This design was run with modified .lib files in place of the original ASAP7 PDK's. Gate delays, capacitances and power were changed (see the excerpt below), so these are not the results of the original ASAP7. The PDK's .lef, .gds and wire RC files are unchanged.

<file path="src/rtl/join_level_sync.sv">
// Two-input join: holds one word per channel, emits one joined beat when both slots are full.
// Latency: jval one cycle after the later accept. Backpressure: rdyk drops while slot k waits, and a slot that empties on a join can refill in the same cycle.
// Optional statistics counters are built only when JOIN_STATS_EN is defined.
module join_level_sync #(
    parameter int DW    = 11,
    parameter int CNT_W = 16
) (
    input  logic             clk,
    input  logic             rst,
    input  logic             dval1,
    input  logic [DW-1:0]    d1,
    output logic             rdy1,
    input  logic             dval2,
    input  logic [DW-1:0]    d2,
    output logic             rdy2,
    output logic             jval,
    output logic [DW-1:0]    jd1,
    output logic [DW-1:0]    jd2,
    output logic [CNT_W-1:0] cycle_cnt,
    output logic [CNT_W-1:0] join_cnt
`ifdef JOIN_STATS_EN
    ,
    output logic [CNT_W-1:0] rise1_cnt,
    output logic [CNT_W-1:0] rise2_cnt,
    output logic [CNT_W-1:0] wait_cnt
`endif
);

    logic          pend1, pend2;
    logic [DW-1:0] slot1, slot2;
    logic          acc1, acc2;

    assign jval = pend1 & pend2;
    assign rdy1 = !pend1 | jval;
    assign rdy2 = !pend2 | jval;
    assign acc1 = dval1 & rdy1;
    assign acc2 = dval2 & rdy2;
    assign jd1  = jval ? slot1 : '0;
    assign jd2  = jval ? slot2 : '0;

    // A slot being drained by a join stays pending if it is refilled on the same edge.
    always_ff @(posedge clk or negedge rst) begin
        if (!rst) begin
            pend1 <= 1'b0;
            pend2 <= 1'b0;
            slot1 <= '0;
            slot2 <= '0;
        end else begin
            if (acc1) begin
                pend1 <= 1'b1;
                slot1 <= d1;
            end else if (jval) begin
                pend1 <= 1'b0;
            end
            if (acc2) begin
                pend2 <= 1'b1;
                slot2 <= d2;
            end else if (jval) begin
                pend2 <= 1'b0;
            end
        end
    end

    always_ff @(posedge clk or negedge rst) begin
        if (!rst) begin
            cycle_cnt <= '0;
            join_cnt  <= '0;
        end else begin
            cycle_cnt <= cycle_cnt + 1'b1;
            if (jval)
                join_cnt <= join_cnt + 1'b1;
        end
    end

`ifdef JOIN_STATS_EN
    logic prev1, prev2;

    always_ff @(posedge clk or negedge rst) begin
        if (!rst) begin
            prev1     <= 1'b0;
            prev2     <= 1'b0;
            rise1_cnt <= '0;
            rise2_cnt <= '0;
            wait_cnt  <= '0;
        end else begin
            prev1 <= dval1;
            prev2 <= dval2;
            if (dval1 && !prev1)
                rise1_cnt <= rise1_cnt + 1'b1;
            if (dval2 && !prev2)
                rise2_cnt <= rise2_cnt + 1'b1;
            if (pend1 ^ pend2)
                wait_cnt <= wait_cnt + 1'b1;
        end
    end
`endif

endmodule

</file>
<file path="config.mk">
export PLATFORM = asap7
export DESIGN_NAME = join_level_sync
export DESIGN_NICKNAME = d
export VERILOG_FILES = /design/src/rtl/join_level_sync.sv
export SDC_FILE = /design/constraint.sdc
export NUM_CORES = 1
export LEC_CHECK = 0
export BC_NLDM_LIB_FILES = /design/modified/asap7sc7p5t_AO_RVT_FF_nldm_211120.lib /design/modified/asap7sc7p5t_INVBUF_RVT_FF_nldm_220122.lib /design/modified/asap7sc7p5t_OA_RVT_FF_nldm_211120.lib /design/modified/asap7sc7p5t_SIMPLE_RVT_FF_nldm_211120.lib /design/modified/asap7sc7p5t_SEQ_RVT_FF_nldm_220123.lib
export BUFFER_PORTS_ARGS = -buffer_cell BUFx4_ASAP7_75t_R
export CAP_MARGIN = 5
export CORE_AREA = 1 1 9.3 9.5
export CORNER = BC
export CTS_CLUSTER_DIAMETER = 5
export DETAILED_ROUTE_END_ITERATION = 12
export DIE_AREA = 0 0 10.3 10.5
export PLACE_DENSITY_LB_ADDON = 0.15
export RECOVER_POWER = 50
export SETUP_SLACK_MARGIN = 20.0
export SLEW_MARGIN = 10
export SYNTH_ARGS = -nofsm -noshare
export SYNTH_HDL_FRONTEND = slang
export SYNTH_SLANG_ARGS = --single-unit
</file>
<file path="constraint.sdc">
# times in ps, capacitances in fF
create_clock -name clk -period 685 [get_ports clk]
set_input_delay 137 -clock clk [delete_from_list [all_inputs] [get_ports clk]]
set_output_delay 137 -clock clk [all_outputs]
set_load 0.5 [all_outputs]
</file>
<file path="asap7_excerpts/config.mk">
# Excerpt of asap7/config.mk
# The design's config.mk overrides what is set with ?=.
export DONT_USE_CELLS          = *x1p*_ASAP7* *xp*_ASAP7*
export DONT_USE_CELLS          += SDF* ICG*
export IO_PLACER_H             ?= M4
export IO_PLACER_V             ?= M5
export MIN_ROUTING_LAYER       ?= M2
export MIN_CLK_ROUTING_LAYER   ?= M4
export MAX_ROUTING_LAYER       ?= M7
</file>
<file path="asap7_excerpts/tech.lef">
# Excerpt of asap7/lef/asap7_tech_1x_201209.lef
LAYER M2
  TYPE ROUTING ;
  DIRECTION HORIZONTAL ;
  WIDTH 0.018 ;
  PITCH 0.045 0.036 ;
END M2
LAYER M3
  TYPE ROUTING ;
  DIRECTION VERTICAL ;
  PITCH 0.036 ;
  WIDTH 0.018 ;
END M3
LAYER M4
  TYPE ROUTING ;
  DIRECTION HORIZONTAL ;
  PITCH 0.048 ;
  WIDTH 0.024 ;
END M4
LAYER M5
  TYPE ROUTING ;
  DIRECTION VERTICAL ;
  PITCH 0.048 ;
  WIDTH 0.024 ;
END M5
LAYER M6
  TYPE ROUTING ;
  DIRECTION HORIZONTAL ;
  PITCH 0.064 ;
  WIDTH 0.032 ;
END M6
LAYER M7
  TYPE ROUTING ;
  DIRECTION VERTICAL ;
  PITCH 0.064 ;
  WIDTH 0.032 ;
  TYPE ROUTING ;
  DIRECTION VERTICAL ;
END M7
# Excerpt of asap7/lef/asap7sc7p5t_28_R_1x_220121a.lef
SITE asap7sc7p5t
  CLASS CORE ;
  SIZE 0.054 BY 0.270 ;
END asap7sc7p5t
</file>
<file path="asap7_excerpts/setRC.tcl">
# Excerpt of asap7/setRC.tcl
# kohm/um and fF/um, for estimates until the routed wires are extracted.
set_layer_rc -layer M2 -resistance 4.62311E-02 -capacitance 1.84542E-01
set_layer_rc -layer M3 -resistance 3.63251E-02 -capacitance 1.53955E-01
set_layer_rc -layer M4 -resistance 2.03083E-02 -capacitance 1.89434E-01
set_layer_rc -layer M5 -resistance 1.93005E-02 -capacitance 1.71593E-01
set_layer_rc -layer M6 -resistance 1.18619E-02 -capacitance 1.76146E-01
set_layer_rc -layer M7 -resistance 1.25311E-02 -capacitance 1.47030E-01
set_wire_rc -signal -resistance 3.23151E-02 -capacitance 1.73323E-01
set_wire_rc -clock -resistance 5.13971E-02 -capacitance 1.44549E-01
</file>
<file path="asap7_excerpts/modified/cells.lib">
/* modified .lib: these are not the original PDK's values */
/* An excerpt, not the whole library; the values are the modified ones that the flow read. Cells:
   for some kinds of gate, the type with the most instances after synthesis (run 1). It also covers
   part of the worst setup path after synthesis (run 1). Delay tables are given for some arcs of
   that path, cut to the rows and columns near its slews and loads. Further tables are examples,
   with their first few index points only. Units and nominal conditions, the same in each file, are
   given once. Everything else is left out. */
/* /design/modified/asap7sc7p5t_AO_RVT_FF_nldm_211120.lib (modified) */
library (asap7sc7p5t_AO_RVT_FF_nldm_211120) {
  delay_model : table_lookup;
  capacitive_load_unit (1,ff);
  leakage_power_unit : "1pW";
  time_unit : "1ps";
  voltage_unit : "1V";
  input_threshold_pct_fall : 50;
  input_threshold_pct_rise : 50;
  nom_voltage : 0.77;
  output_threshold_pct_fall : 50;
  output_threshold_pct_rise : 50;
  slew_lower_threshold_pct_fall : 10;
  slew_lower_threshold_pct_rise : 10;
  slew_upper_threshold_pct_fall : 90;
  slew_upper_threshold_pct_rise : 90;
  lu_table_template (delay_template_7x7_x1) {
    variable_1 : input_net_transition;
    variable_2 : total_output_net_capacitance;
  }
  cell (AO21x1_ASAP7_75t_R) {
    area : 0.08748;
    leakage_power () {
      value : 53.3098;
    }
    pin (Y) {
      direction : output;
      function : "(A1 * A2) + (B)";
      max_capacitance : 46.08;
      timing () {
        related_pin : "A1";
        timing_sense : positive_unate;
        timing_type : combinational;
        cell_rise (delay_template_7x7_x1) {
          index_1 ("5, 10, 20");
          index_2 ("0.72, 1.44, 2.88");
          values ( \
            "22.273, 26.3818, 33.7415", \
            "23.8589, 27.9745, 35.3243", \
            "26.4846, 30.6755, 38.1036" \
          );
        }
      }
    }
    pin (A1) {
      direction : input;
      capacitance : 0.483606;
    }
    pin (A2) {
      direction : input;
      capacitance : 0.494655;
    }
    pin (B) {
      direction : input;
      capacitance : 0.494881;
    }
  }
}
/* /design/modified/asap7sc7p5t_INVBUF_RVT_FF_nldm_220122.lib (modified) */
library (asap7sc7p5t_INVBUF_RVT_FF_nldm_211120) {
  lu_table_template (delay_template_7x7_x1) {
    variable_1 : input_net_transition;
    variable_2 : total_output_net_capacitance;
  }
  cell (BUFx2_ASAP7_75t_R) {
    area : 0.0729;
    leakage_power () {
      value : 40.8799;
    }
    pin (Y) {
      direction : output;
      function : "A";
      max_capacitance : 92.16;
      timing () {
        related_pin : "A";
        timing_sense : positive_unate;
        timing_type : combinational;
        cell_fall (delay_template_7x7_x1) {
          index_1 ("5, 10, 20");
          index_2 ("2.88, 5.76, 11.52");
          values ( \
            "22.0038, 27.3836, 37.1718", \
            "24.3156, 29.6541, 39.4394", \
            "28.735, 34.0773, 43.8031" \
          );
        }
      }
    }
    pin (A) {
      direction : input;
      capacitance : 0.421241;
    }
  }
  cell (BUFx3_ASAP7_75t_R) {
    area : 0.08748;
    pin (Y) {
      direction : output;
      function : "A";
      max_capacitance : 92.16;
      timing () {
        related_pin : "A";
        timing_sense : positive_unate;
        timing_type : combinational;
        cell_fall (delay_template_7x7_x1) {
          index_1 ("5, 10, 20");
          index_2 ("1.44, 2.88, 5.76");
          values ( \
            "17.1672, 19.4378, 23.268", \
            "19.4428, 21.7151, 25.5357", \
            "23.7916, 26.0586, 29.8864" \
          );
        }
      }
    }
    pin (A) {
      direction : input;
      capacitance : 0.506264;
    }
  }
  cell (INVx1_ASAP7_75t_R) {
    area : 0.04374;
    leakage_power () {
      value : 20.5482;
    }
    pin (Y) {
      direction : output;
      function : "!A";
      max_capacitance : 46.08;
      timing () {
        related_pin : "A";
        timing_sense : negative_unate;
        timing_type : combinational;
        cell_rise (delay_template_7x7_x1) {
          index_1 ("5, 10, 20");
          index_2 ("0.72, 1.44, 2.88");
          values ( \
            "5.71435, 7.88715, 12.1418", \
            "7.34051, 9.73738, 13.9729", \
            "9.64184, 12.8256, 17.8425" \
          );
        }
      }
    }
    pin (A) {
      direction : input;
      capacitance : 0.663205;
    }
  }
}
/* /design/modified/asap7sc7p5t_OA_RVT_FF_nldm_211120.lib (modified) */
library (asap7sc7p5t_OA_RVT_FF_nldm_211120) {
  lu_table_template (delay_template_7x7_x1) {
    variable_1 : input_net_transition;
    variable_2 : total_output_net_capacitance;
  }
  power_lut_template (power_template_7x7_x1) {
    variable_1 : input_transition_time;
    variable_2 : total_output_net_capacitance;
  }
  cell (OA21x2_ASAP7_75t_R) {
    area : 0.10206;
    leakage_power () {
      value : 93.5305;
    }
    pin (Y) {
      direction : output;
      function : "(A1 * B) + (A2 * B)";
      max_capacitance : 92.16;
      timing () {
        related_pin : "A1";
        timing_sense : positive_unate;
        timing_type : combinational;
        cell_rise (delay_template_7x7_x1) {
          index_1 ("5, 10");
          index_2 ("1.44, 2.88, 5.76");
          values ( \
            "20.1985, 23.4666, 29.0646", \
            "22.0859, 25.3548, 30.9484" \
          );
        }
      }
      internal_power () {
        related_pin : "B";
        when : "(!A1 * A2)";
        rise_power (power_template_7x7_x1) {
          index_1 ("5, 10, 20");
          index_2 ("1.44, 2.88, 5.76");
          values ( \
            "0.393558, 0.411771, 0.432067", \
            "0.382864, 0.399868, 0.421242", \
            "0.374243, 0.386411, 0.393907" \
          );
        }
      }
    }
    pin (A1) {
      direction : input;
      capacitance : 0.599806;
    }
    pin (A2) {
      direction : input;
      capacitance : 0.629035;
    }
    pin (B) {
      direction : input;
      capacitance : 0.617231;
    }
  }
}
/* /design/modified/asap7sc7p5t_SIMPLE_RVT_FF_nldm_211120.lib (modified) */
library (asap7sc7p5t_SIMPLE_RVT_FF_nldm_250407) {
  lu_table_template (delay_template_7x7) {
    variable_1 : input_net_transition;
    variable_2 : total_output_net_capacitance;
  }
  power_lut_template (power_template_7x7) {
    variable_1 : input_transition_time;
    variable_2 : total_output_net_capacitance;
  }
  cell (AND2x2_ASAP7_75t_R) {
    area : 0.08748;
    cell_leakage_power : 63.9726;
    leakage_power () {
      value : 63.9726;
    }
    pin (Y) {
      direction : output;
      function : "(A * B)";
      max_capacitance : 92.16;
      timing () {
        related_pin : "A";
        timing_sense : positive_unate;
        timing_type : combinational;
        cell_rise (delay_template_7x7) {
          index_1 ("5, 10, 20");
          index_2 ("1.44, 2.88, 5.76");
          values ( \
            "15.5394, 18.2002, 22.7901", \
            "16.5766, 19.2349, 23.8187", \
            "18.4277, 21.1, 25.6975" \
          );
        }
      }
    }
    pin (A) {
      direction : input;
      capacitance : 0.475043;
    }
    pin (B) {
      direction : input;
      capacitance : 0.484689;
    }
  }
  cell (NAND2x1_ASAP7_75t_R) {
    area : 0.08748;
    cell_leakage_power : 32.8603;
    leakage_power () {
      value : 32.8603;
    }
    pin (Y) {
      direction : output;
      function : "(!A) + (!B)";
      max_capacitance : 46.08;
      timing () {
        related_pin : "A";
        timing_sense : negative_unate;
        timing_type : combinational;
        cell_rise (delay_template_7x7) {
          index_1 ("5, 10, 20");
          index_2 ("0.72, 1.44");
          values ( \
            "7.44474, 9.36691", \
            "9.01822, 10.9519", \
            "11.8025, 14.1033" \
          );
        }
      }
    }
    pin (A) {
      direction : input;
      capacitance : 0.895553;
    }
    pin (B) {
      direction : input;
      capacitance : 0.896856;
    }
  }
  cell (NOR2x1_ASAP7_75t_R) {
    area : 0.08748;
    cell_leakage_power : 18.8079;
    leakage_power () {
      value : 18.8079;
    }
    pin (Y) {
      direction : output;
      function : "(!A * !B)";
      max_capacitance : 46.08;
      timing () {
        related_pin : "B";
        timing_sense : negative_unate;
        timing_type : combinational;
        cell_rise (delay_template_7x7) {
          index_1 ("20, 40");
          index_2 ("0.72, 1.44");
          values ( \
            "10.6689, 13.9259", \
            "13.4403, 17.6738" \
          );
        }
      }
    }
    pin (A) {
      direction : input;
      capacitance : 0.806186;
    }
    pin (B) {
      direction : input;
      capacitance : 0.817101;
    }
  }
  cell (OR2x2_ASAP7_75t_R) {
    area : 0.08748;
    pin (Y) {
      direction : output;
      function : "(A) + (B)";
      max_capacitance : 92.16;
      timing () {
        related_pin : "A";
        timing_sense : positive_unate;
        timing_type : combinational;
        cell_fall (delay_template_7x7) {
          index_1 ("10, 20");
          index_2 ("1.44, 2.88");
          values ( \
            "32.4071, 36.8754", \
            "36.4746, 40.9447" \
          );
        }
      }
    }
    pin (A) {
      direction : input;
      capacitance : 0.48226;
    }
    pin (B) {
      direction : input;
      capacitance : 0.480515;
    }
  }
  cell (OR3x1_ASAP7_75t_R) {
    area : 0.08748;
    cell_leakage_power : 32.763;
    leakage_power () {
      value : 32.763;
    }
    pin (Y) {
      direction : output;
      function : "(A) + (B) + (C)";
      max_capacitance : 46.08;
    }
    pin (A) {
      direction : input;
      capacitance : 0.549104;
    }
    pin (B) {
      direction : input;
      capacitance : 0.515077;
    }
    pin (C) {
      direction : input;
      capacitance : 0.542865;
    }
  }
  cell (TIEHIx1_ASAP7_75t_R) {
    area : 0.04374;
    cell_leakage_power : 0.354587;
    leakage_power () {
      value : 0.354587;
    }
    pin (H) {
      direction : output;
      function : "1";
    }
  }
  cell (XNOR2x2_ASAP7_75t_R) {
    area : 0.16038;
    cell_leakage_power : 60.2024;
    leakage_power () {
      value : 60.2024;
    }
    pin (Y) {
      direction : output;
      function : "(A * B) + (!A * !B)";
      max_capacitance : 92.16;
      timing () {
        related_pin : "A";
        timing_sense : non_unate;
        timing_type : combinational;
        cell_rise (delay_template_7x7) {
          index_1 ("5, 10, 20");
          index_2 ("1.44, 2.88, 5.76");
          values ( \
            "26.1265, 28.9834, 34.1126", \
            "27.5823, 30.446, 35.5701", \
            "30.1303, 32.9903, 38.1276" \
          );
        }
      }
      internal_power () {
        related_pin : "B";
        rise_power (power_template_7x7) {
          index_1 ("5, 10, 20");
          index_2 ("1.44, 2.88, 5.76");
          values ( \
            "1.70408, 1.73097, 1.75379", \
            "1.6878, 1.71308, 1.7373", \
            "1.67793, 1.70372, 1.72816" \
          );
        }
      }
    }
    pin (A) {
      direction : input;
      capacitance : 0.800858;
    }
    pin (B) {
      direction : input;
      capacitance : 0.750612;
    }
  }
}
/* /design/modified/asap7sc7p5t_SEQ_RVT_FF_nldm_220123.lib (modified) */
library (asap7sc7p5t_SEQ_RVT_FF_nldm_220123) {
  lu_table_template (delay_template_7x7) {
    variable_1 : input_net_transition;
    variable_2 : total_output_net_capacitance;
  }
  power_lut_template (passive_power_template_7x1) {
    variable_1 : input_transition_time;
  }
  cell (DFFASRHQNx1_ASAP7_75t_R) {
    area : 0.37908;
    leakage_power () {
      value : 152.537;
    }
    pin (QN) {
      direction : output;
      function : "IQN";
      max_capacitance : 46.08;
      timing () {
        related_pin : "CLK";
        timing_sense : non_unate;
        timing_type : rising_edge;
        cell_fall (delay_template_7x7) {
          index_1 ("5, 10, 20");
          index_2 ("0.72, 1.44");
          values ( \
            "41.2703, 45.698", \
            "43.0017, 47.435", \
            "46.1682, 50.5945" \
          );
        }
      }
    }
    pin (CLK) {
      direction : input;
      capacitance : 0.4629;
      internal_power () {
        when : "(!D * !RESETN * !SETN * !QN)";
        rise_power (passive_power_template_7x1) {
          index_1 ("5, 10");
          values ( \
            "0.41478, 0.408778" \
          );
        }
      }
    }
    pin (D) {
      direction : input;
      capacitance : 0.573555;
    }
    pin (RESETN) {
      direction : input;
      capacitance : 0.738676;
    }
    pin (SETN) {
      direction : input;
      capacitance : 1.0713;
    }
    ff (IQN,IQNN) {
      clear : "!SETN";
      clocked_on : "CLK";
      next_state : "!D";
      preset : "!RESETN";
    }
  }
}
</file>
# results with the modified .lib
The excerpt's cells in the synthesized netlist (run 1)
{"cell": "DFFASRHQNx1", "count": 56, "total_area_um2": 21.228}
{"cell": "INVx1", "count": 35, "total_area_um2": 1.531}
{"cell": "NAND2x1", "count": 24, "total_area_um2": 2.100}
{"cell": "OA21x2", "count": 22, "total_area_um2": 2.245}
{"cell": "NOR2x1", "count": 22, "total_area_um2": 1.925}
{"cell": "XNOR2x2", "count": 21, "total_area_um2": 3.368}
{"cell": "OR3x1", "count": 9, "total_area_um2": 0.787}
{"cell": "BUFx2", "count": 8, "total_area_um2": 0.583}
{"cell": "AND2x2", "count": 7, "total_area_um2": 0.612}
{"cell": "OR2x2", "count": 4, "total_area_um2": 0.350}
{"cell": "AO21x1", "count": 3, "total_area_um2": 0.262}
{"cell": "BUFx3", "count": 1, "total_area_um2": 0.087}
{"cell": "TIEHIx1", "count": 1, "total_area_um2": 0.044}
{"cell": "other types (11)", "count": 26, "total_area_um2": 3.120}
{"cell": "all cells", "count": 239, "total_area_um2": 38.243}

Worst setup path after synthesis (run 1), arc by arc
OpenSTA, ideal clock, no wires.
{"block": "synth_path_start", "path_type": "reg-to-output", "launch_clk_at_ps": 0.0}
{"cell": "DFFASRHQNx1", "arc": "CLK->QN", "edge_in_out": "rise->fall", "in_slew_ps": 0.0, "fanout": 1, "load_fF": 0.51, "arc_delay_ps": 38.2}
{"cell": "BUFx3", "arc": "A->Y", "edge_in_out": "fall->fall", "in_slew_ps": 14.7, "fanout": 7, "load_fF": 4.70, "arc_delay_ps": 26.2}
{"cell": "OR2x2", "arc": "A->Y", "edge_in_out": "fall->fall", "in_slew_ps": 15.8, "fanout": 1, "load_fF": 0.42, "arc_delay_ps": 31.6}
{"cell": "BUFx2", "arc": "A->Y", "edge_in_out": "fall->fall", "in_slew_ps": 10.2, "fanout": 6, "load_fF": 3.97, "arc_delay_ps": 26.4}
{"cell": "BUFx2", "arc": "A->Y", "edge_in_out": "fall->fall", "in_slew_ps": 18.4, "fanout": 10, "load_fF": 8.16, "arc_delay_ps": 37.4}
{"cell": "NOR2x1", "arc": "B->Y", "edge_in_out": "fall->rise", "in_slew_ps": 32.7, "fanout": 1, "load_fF": 0.50, "arc_delay_ps": 11.2}
{"block": "synth_path_end", "t_arrival_ps": 171.1, "t_required_ps": 548.0, "slack_ps": 376.9}

# results with the modified .lib
==> results.md, run 1 <==
* CP Capture Type: output pin
* DR vias/cell at around 5.7
* Detailed-route via count at approximately 2500
* Hold_ws at 46.29 ps
* Leak at approximately 15 nW
* GPL Wtd Cong at 0.5115
* CP required at around 550 ps
* CP max FO at 24
* CP cell instances: OR2x2 > NOR2x1 > BUFx4
* Worst hold path class: flop to flop
* Starting Density at 0.5530
* Most frequent cells after synthesis: DFFASRHQNx1 (56), INVx1 (35), NAND2x1 (24)
* Area contributors post-synth: DFFASRHQNx1 (56%), XNOR2x2 (8.8%), OA21x2 (5.9%), NAND2x1 (5.5%), NOR2x1 (5.0%)
* Num CTS Buffers at 5
* Post-DR wirelength/cell at approximately 1.5 µm
* Yosys top cell by area: DFFASRHQNx1
* Hold Buf Count CTS at 0
* Layout Cells excl Fill at 436
* Post-CTS Setup Inserts at 0
* Largest net degree at the start of global routing at between 50 and 60
* Clock Skew at around 4.9 ps
* Status: finished, final reports clean
* Async SR Flop Fraction at 1.000
* Core area at a little under 70 µm²
* Ant diodes at 0
* Fraction of layout cells with a size suffix above 1 at 0.4011
* Clock Tree Root: BUFx2
* Hpwl dp at ~510 µm
* Top cell type's share of synthesized area at 0.5551
* Post-Route Utilization at 0.7318
* Initial drt markers at 78
* Global-route wire length before repair at ~1100 µm
* H-tree depth at 2
* FF+latch area at between 20 and 25 µm²
* Least-Margin Pin Slew at roughly 250 ps
* Die ar. at about 110 µm²
* Post-Syn Area per Cell at ~0.16 µm²
* Buffers on Ports at 82
* Worst vdd ir at 1330 µV
* Seq/Total Area, Yosys at 0.5551
* Detailed Route WL at roughly 670 µm
* CTS Sinks at 56
* DR pass1 iterations at 2
* Slew Viols, Final at 0
* Synth cell types at 24
* Total GRT Usage at 0.07886
* Max-slew headroom at 0.2121
* WP data arrival at slightly below 300 ps
* Nets at ~400
* Chip Width at 10.30 µm
* Clock buffer depth at 2
* Clock latency at the later pin of the worst-skew pair at between 50 and 60 ps
* Residual DRC at 0
* Number of global-route vias before repair at 2396
* Mapped cell area at between 30 and 40 µm²
* Final critical-path required period at around 430 ps
* Fin crit share at 0.6250
* Clk slew on worst S/H paths at 46 ps
* FMAX at approximately 2300 MHz
* Top FF cell, synth: DFFASRHQNx1
* Area of the multi-input gates at between 10 and 15 µm²
* RSZ-0062 raised after global routing: no
* Post-DRT Antenna Nets at 0
* DIE HEIGHT at between 10 and 15 µm
* CTS tree: built
* Critical path class: flop to output pin
* Total grt overflow at 0
* Seq cells post-synth at 56
* CP max stage delay at 98 ps
* P&R area growth vs syn at 32.33%
* Syn. warnings at 1
* Most common cell in the netlist: DFFASRHQNx1
* FP Rows at 31
* Cell total after placement at between 400 and 500
* MaxCap Viol Count at 0
* Cts repair resizes at 0
* Ports at 83
* Cells after Synth at around 240
* CP Launch Type: flop
* Final setup viols at 0
* Fillers at roughly 370
* Fin Setup TNS at 0 ps
* CP max stage cell: OR2x2
* P per Cell Area at around 6000 nW/µm²
* Final Hold Violating Endpoints at 0
layout by cell type, fill, tap and decap left out, drive strengths merged:
| cell type | instances |
|---|---|
| XOR2 | 1 |
| OAI21 | 8 |
| XNOR2 | 23 |
| AO21 | 3 |
| OA21 | 22 |
| OR4 | 9 |
| OR2 | 5 |
| INV | 37 |
| BUF | 88 |
| AND2 | 7 |
| OR5 | 2 |
| DFFASRHQN | 56 |
| OR3 | 11 |
| NAND2 | 24 |
| TIEHI | 56 |
| NOR2 | 22 |
per-layer routing:
layer / vias to the layer above / track usage / routed length, µm
M7: - / 0 / 0
M6: 0 / 0 / 0
M5: 0 / 0.03354 / 41
M4: 55 / 0.04151 / 70
M3: 154 / 0.1538 / 322
M2: 1328 / 0.1608 / 232
M1: 948 / - / -
cell type report:
cell class | instances | area share
flip-flops and latches | 56 | 0.4195
repair buffers | 82 | 0.1648
multi-input cells | 137 | 0.2890
well taps | 62 | 0.03572
clock inverters | 2 | 0.002305
clock buffers | 6 | 0.01008
inverters | 35 | 0.03025
tie cells | 56 | 0.04840
power breakdown:
part	switching (mW)	total, mW	internal (mW)	leakage [nW]
logic	0.0250	0.0921	0.0671	9.57
clock network	0.0350	0.0566	0.0217	0.205
registers	0.0112	0.149	0.137	5.06
total	0.0711	0.297	0.226	14.8
kinds of logic after synthesis:
kind of cell / after synthesis / synth area share
xor gates and xnor gates: 24 / 0.1014
DFF: 56 / 0.5551
AOI/OAI and AO/OA: 33 / 0.08997
other: 1 / 0.001144
and+or+nand+nor: 80 / 0.1910
buffers and inverters: 45 / 0.06138
critical path: cells and delay by family, from the launching register on:
kind          cells  cell delay, ps
flops             1              72
simple gates      2             121
buf+inv           1              36
final timing paths:
path / from / endpoint / slack (ps) / cells past startpoint
setup reg to reg: cycle_cnt[0]$_DFF_PN0_ / cycle_cnt[13]$_DFF_PN0_ / 345 / 4
min in group asynchronous: rst / join_cnt[0]$_DFFE_PN0P_ / 111 / 1
max in group asynchronous: rst / join_cnt[10]$_DFFE_PN0P_ / 512 / 1
setup / recovery: pend2$_DFFE_PN0P_ / jd2[9] / 257 / 3
hold reg to reg: cycle_cnt[0]$_DFF_PN0_ / cycle_cnt[0]$_DFF_PN0_ / 46 / 0
hold / removal: cycle_cnt[0]$_DFF_PN0_ / cycle_cnt[0]$_DFF_PN0_ / 46 / 0
registers in the layout (all words and copies together) (netlist names):
name       flops
join_cnt      16
slot2         11
slot1         11
pend2          1
cycle_cnt     16
pend1          1
metrics by stage:
stage / area [µm²] / worst slack [ps] / total power [mW]
finish: 50.61 / 256.8 / 0.2973
global placement: 50.01 / 332.7 / 0.2437
global route: 50.61 / 243.5 / 0.3072
CTS: 50.64 / 257.1 / 0.2992
floorplan: 40.65 / 376.9 / 0.2043
detailed placement: 50.01 / 328.8 / 0.2444
(Power assumes the default switching activity.)
==> inputs of run 2 (changes only) <==
--- a/config.mk
+++ b/config.mk
@@ -8,11 +8,11 @@
 export BC_NLDM_LIB_FILES = /design/modified/asap7sc7p5t_AO_RVT_FF_nldm_211120.lib /design/modified/asap7sc7p5t_INVBUF_RVT_FF_nldm_220122.lib /design/modified/asap7sc7p5t_OA_RVT_FF_nldm_211120.lib /design/modified/asap7sc7p5t_SIMPLE_RVT_FF_nldm_211120.lib /design/modified/asap7sc7p5t_SEQ_RVT_FF_nldm_220123.lib
 export BUFFER_PORTS_ARGS = -buffer_cell BUFx4_ASAP7_75t_R
 export CAP_MARGIN = 5
-export CORE_AREA = 1 1 9.3 9.5
+export CORE_AREA = 1 1 9.6 9.8
 export CORNER = BC
 export CTS_CLUSTER_DIAMETER = 5
 export DETAILED_ROUTE_END_ITERATION = 12
-export DIE_AREA = 0 0 10.3 10.5
+export DIE_AREA = 0 0 10.6 10.8
 export PLACE_DENSITY_LB_ADDON = 0.15
 export RECOVER_POWER = 50
 export SETUP_SLACK_MARGIN = 20.0
==> constraint.sdc (replaced) <==
# times in ps, capacitances in fF
create_clock -name clk -period 420 [get_ports clk]
set_input_delay 84 -clock clk [delete_from_list [all_inputs] [get_ports clk]]
set_output_delay 84 -clock clk [all_outputs]
set_load 0.5 [all_outputs]
# results with the modified .lib
==> results.md, run 2 (synthesis results as in run 1) <==
* Status: finished, final reports clean
* Least-Margin Pin Slew at around 250 ps
* Core area at approximately 74 µm²
* Hold Crit Start: join_cnt[15]$_DFFE_PN0P_
* DR vias/cell at approximately 5.7
* Worst vdd ir at around 2400 µV
* P&R area growth vs syn at 32.56%
* Post-CTS Setup Inserts at 0
* Clk slew on worst S/H paths at 43 ps
* Ant diodes at 0
* Clock Tree Root: BUFx2
* Hold Buf Count CTS at 0
* H-tree depth at 2
* Leak at approximately 15 nW
* Residual DRC at 0
* Fin Setup TNS at 0 ps
* Cts repair resizes at 0
* CP max FO at 24
* Total grt overflow at 0
* Detailed Route WL at 663 µm
* Detailed-route via count at roughly 2500
* Post-DR wirelength/cell at between 1.5 and 2 µm
* Clock latency at the later pin of the worst-skew pair at 59 ps
* Largest net degree at the start of global routing at 57
* Total GRT Usage at 0.07516
* GPL Wtd Cong at between 0.5 and 0.6
* Hpwl dp at around 520 µm
* DR pass1 iterations at 3
* Fraction of layout cells with a size suffix above 1 at 0.3995
* MaxCap Viol Count at 0
* Clock buffer depth at 2
* Number of global-route vias before repair at approximately 2500
* Initial drt markers at 35
* FMAX at ~2700 MHz
* P per Cell Area at between 9000 and 10000 nW/µm²
* Nets at around 400
* Ports at just over 80
* Max-slew headroom at 0.2176
* Final Hold Violating Endpoints at 0
* Critical Path Start: pend2$_DFFE_PN0P_
* CP required at around 340 ps
* Commonest non-fill, non-tap cell in the layout: BUFx4
* Commonest cells after routing, fill and taps aside: BUFx4 (81), DFFASRHQNx1 (56), TIEHIx1 (56)
* RSZ-0062 raised after global routing: no
* Launch point of the worst reg-to-reg path: cycle_cnt[0]$_DFF_PN0_
* CP cell instances: OR2x2 > NOR2x1 > BUFx4
* CP max stage delay at just under 100 ps
* CTS tree: built
* CTS Sinks at 56
* CP max stage cell: OR2x2
* Worst hold path class: flop to flop
* Top flop regs: cycle_cnt (16), join_cnt (16)
* Slew Viols, Final at 0
* Global-route wire length before repair at approximately 1100 µm
* Clock Skew at between 5 and 6 ps
* CP Launch Type: flop
* Fin crit share at 0.8793
* CP Capture Type: output pin
* FP Rows at 32
* Hold depth at 2
* Post-route design area at between 50 and 60 µm²
* WP data arrival at around 290 ps
* R2R depth at 4
* Starting Density at 0.5188
* Post-DRT Antenna Nets at 0
* Final critical-path required period at ~370 ps
* Critical path class: flop to output pin
* Buffers on Ports at a little over 80
* Num CTS Buffers at 5
* Area after DPL at roughly 50 µm²
* Die ar. at approximately 110 µm²
* Chip Width at roughly 11 µm
* Final setup viols at 0
* DIE HEIGHT at 10.80 µm
==> run 2: cell types whose count changed in the layout (fill, tap and decap cells not counted), sizes merged <==
cell / before / now
INV: 37 / 35
BUF: 88 / 89
==> run 2: through the flow <==
step | worst slack (ps) | total power [mW] | util | hold WS, ps | instances
after floorplan | 117.2 | 0.3332 | - | 44.18 | 294
after detailed placement | 90.12 | 0.3997 | 0.6792 | 47.07 | 430
final | 50.69 | 0.4922 | 0.6877 | 46.17 | 437
after global placement | 95.59 | 0.3982 | 0.6792 | 46.20 | 430
after global routing | 32.39 | 0.5076 | 0.6877 | 44.07 | 437
after CTS | 46.85 | 0.4951 | 0.6881 | 46.67 | 437
==> run 2: area by class of cell <==
| cell class | count | area (µm²) |
|---|---|---|
| well taps | 64 | 1.866 |
| multi-input cells | 137 | 14.62 |
| fillers | 406 | 23.02 |
| tie cells | 56 | 2.449 |
| flip-flops and latches | 56 | 21.23 |
| repair buffers | 82 | 8.340 |
| clock buffers | 7 | 0.6561 |
| inverters | 35 | 1.531 |
==> run 2: path summary, 6_finish.rpt <==
check                                            to  slack, ps
max                                          jd1[8]         51
min                        join_cnt[15]$_DFFE_PN0P_         46
max reg2reg                 cycle_cnt[13]$_DFF_PN0_         79
min reg2reg                join_cnt[15]$_DFFE_PN0P_         46
max in group asynchronous   cycle_cnt[15]$_DFF_PN0_        299
min in group asynchronous    cycle_cnt[5]$_DFF_PN0_         60
==> run 2: where the power goes <==
part	internal (mW)	total (mW)	switching (mW)
sequential	0.224	0.243	0.0190
clock	0.0446	0.0988	0.0542
combinational	0.109	0.151	0.0410
total	0.378	0.492	0.114
==> run 2: layer usage <==
layer / GRT usage / routed length [µm]
M7: 0 / 0
M3: 0.1553 / 332
M5: 0.03133 / 42
M4: 0.03850 / 61
M6: 0 / 0
M2: 0.1448 / 227
==> run 2: critical path, delay by kind of cell (launching register included) <==
family        cells  cell delay [ps]
flops             1               71
buf+inv           1               34
simple gates      2              116
==> inputs of run 3 (changes only) <==
--- a/config.mk
+++ b/config.mk
@@ -8,11 +8,12 @@
 export BC_NLDM_LIB_FILES = /design/modified/asap7sc7p5t_AO_RVT_FF_nldm_211120.lib /design/modified/asap7sc7p5t_INVBUF_RVT_FF_nldm_220122.lib /design/modified/asap7sc7p5t_OA_RVT_FF_nldm_211120.lib /design/modified/asap7sc7p5t_SIMPLE_RVT_FF_nldm_211120.lib /design/modified/asap7sc7p5t_SEQ_RVT_FF_nldm_220123.lib
 export BUFFER_PORTS_ARGS = -buffer_cell BUFx4_ASAP7_75t_R
 export CAP_MARGIN = 5
-export CORE_AREA = 1 1 9.6 9.8
+export CORE_AREA = 1 1 9.5 9.7
 export CORNER = BC
+export CTS_BUF_LIST = BUFx8_ASAP7_75t_R
 export CTS_CLUSTER_DIAMETER = 5
 export DETAILED_ROUTE_END_ITERATION = 12
-export DIE_AREA = 0 0 10.6 10.8
+export DIE_AREA = 0 0 10.5 10.7
 export PLACE_DENSITY_LB_ADDON = 0.15
 export RECOVER_POWER = 50
 export SETUP_SLACK_MARGIN = 20.0
# results with the modified .lib
==> results.md, run 3 (synthesis results as in run 1) <==
* Clock Tree Root: BUFx8
* CP cell instances: OR2x2 > NOR2x1 > BUFx4
* Post-CTS Setup Inserts at 0
* FMAX at between 2000 and 3000 MHz
* Ant diodes at 0
* Status: finished, final reports clean
* Buffers & Inverters on Critical Path at 1
* Post-DR wirelength/cell at ~1.5 µm
* Global-route wire length before repair at roughly 1100 µm
* CP max FO at 24
* Detailed-route via count at ~2500
* Detailed Route WL at 671 µm
* Max-slew headroom at 0.2814
* Commonest non-fill, non-tap cell in the layout: BUFx4
* Final setup viols at 0
* Launch point of the worst reg-to-reg path: cycle_cnt[0]$_DFF_PN0_
* Post-DRT Antenna Nets at 0
* DIE HEIGHT at roughly 11 µm
* H-tree depth at 2
* Num CTS Buffers at 5
* DR pass1 iterations at 3
* Clk slew on worst S/H paths at ~20 ps
* Fin crit share at 0.8561
* CP Launch Type: flop
* Chip Width at 10.50 µm
* Fin Setup TNS at 0 ps
* Final Hold Violating Endpoints at 0
* Hold Crit Start: cycle_cnt[0]$_DFF_PN0_
* Clock buffer depth at 2
* Critical path class: flop to output pin
* CTS tree: built
* CP required at ~340 ps
* CP max stage delay at slightly below 100 ps
* CP max stage cell: OR2x2
* Worst R2R Setup Slack at between 80 and 90 ps
* Least-Margin Pin Slew at 229.9 ps
* Slew Viols, Final at 0
* Number of global-route vias before repair at between 2000 and 2500
* Total GRT Usage at 0.07808
* Clock latency at the later pin of the worst-skew pair at slightly above 50 ps
* Total grt overflow at 0
* Residual DRC at 0
* Worst hold path class: flop to flop
* Hold Buf Count CTS at 0
* P per Cell Area at roughly 10000 nW/µm²
* FP Rows at 31
* P&R area growth vs syn at 33.51%
* Initial drt markers at 60
* Final critical-path required period at between 300 and 400 ps
* Crit path max-delay family: simple AND/OR/NAND/NOR gates
* Cts repair resizes at 0
* Worst vdd ir at between 2000 and 3000 µV
* WL M2 at between 200 and 250 µm
* Core area at 70.51 µm²
* Hpwl dp at between 500 and 600 µm
* GPL Wtd Cong at approximately 0.54
* Fillers at approximately 370
* Critical Path Start: pend2$_DFFE_PN0P_
* WP data arrival at 276 ps
* Nets at 399
* Largest net degree at the start of global routing at 57
* Buffers on Ports at slightly above 80
* M4 wire len at just under 70 µm
* Commonest cells after routing, fill and taps aside: BUFx4 (81), DFFASRHQNx1 (56), TIEHIx1 (56)
* Starting Density at 0.5424
* MaxCap Viol Count at 0
* DR vias/cell at approximately 5.7
* Fraction of layout cells with a size suffix above 1 at 0.4011
* CTS Sinks at 56
* Top flop regs: cycle_cnt (16), join_cnt (16)
* WL M3 at roughly 320 µm
* Die ar. at 112.4 µm²
* Clock Skew at around 2.2 ps
* CP Capture Type: output pin
* Hold_ws at ~45 ps
* Ports at just over 80
* Leak at approximately 15 nW
* RSZ-0062 raised after global routing: no
## run 3: cell types whose count changed in the layout (fill, tap and decap cells not counted)
cell / before / now
BUFx6f: 2 / 0
BUFx2: 6 / 1
INVx4: 0 / 1
BUFx8: 0 / 5
INVx2: 0 / 2
## run 3: layer usage
layer,up-vias,share of wire,GRT usage
M3,152,0.47,0.1546
M2,1346,0.36,0.1606
M6,0,0,0
M7,-,0,0
M1,947,-,-
M5,0,0.061,0.03098
M4,48,0.10,0.03859
## run 3: final timing paths
kind,cells past startpoint,endpoint
max,3,jd2[5]
min reg2reg,0,cycle_cnt[0]$_DFF_PN0_
max in group asynchronous,1,join_cnt[3]$_DFFE_PN0P_
min,0,cycle_cnt[0]$_DFF_PN0_
max reg2reg,4,cycle_cnt[13]$_DFF_PN0_
min in group asynchronous,1,cycle_cnt[6]$_DFF_PN0_
## run 3: cell type report
type                    instances  area (µm²)  area share
flip-flops and latches         56       21.23      0.4158
clock buffers                   5      0.8748     0.01713
inverters                      35       1.531     0.02998
multi-input cells             137       14.62      0.2864
well taps                      62       1.808     0.03541
repair buffers                 82       8.340      0.1633
tie cells                      56       2.449     0.04797
clock inverters                 3      0.2041    0.003998
## run 3: through the flow
stage | power, mW | setup WS [ps] | instances | utilization | instance area, µm²
after floorplan | 0.3332 | 117.2 | 294 | - | 40.65
after global placement | 0.3984 | 96.90 | 428 | 0.7093 | 50.01
after detailed placement | 0.3998 | 89.50 | 428 | 0.7093 | 50.01
after CTS | 0.5321 | 57.33 | 436 | 0.7246 | 51.09
after global routing | 0.5456 | 45.25 | 436 | 0.7242 | 51.06
final | 0.5293 | 60.44 | 436 | 0.7242 | 51.06
## run 3: where the power goes
part / total [mW] / internal [mW] / switching, mW
clock network: 0.136 / 0.0761 / 0.0600
logic: 0.151 / 0.109 / 0.0411
registers: 0.243 / 0.224 / 0.0188
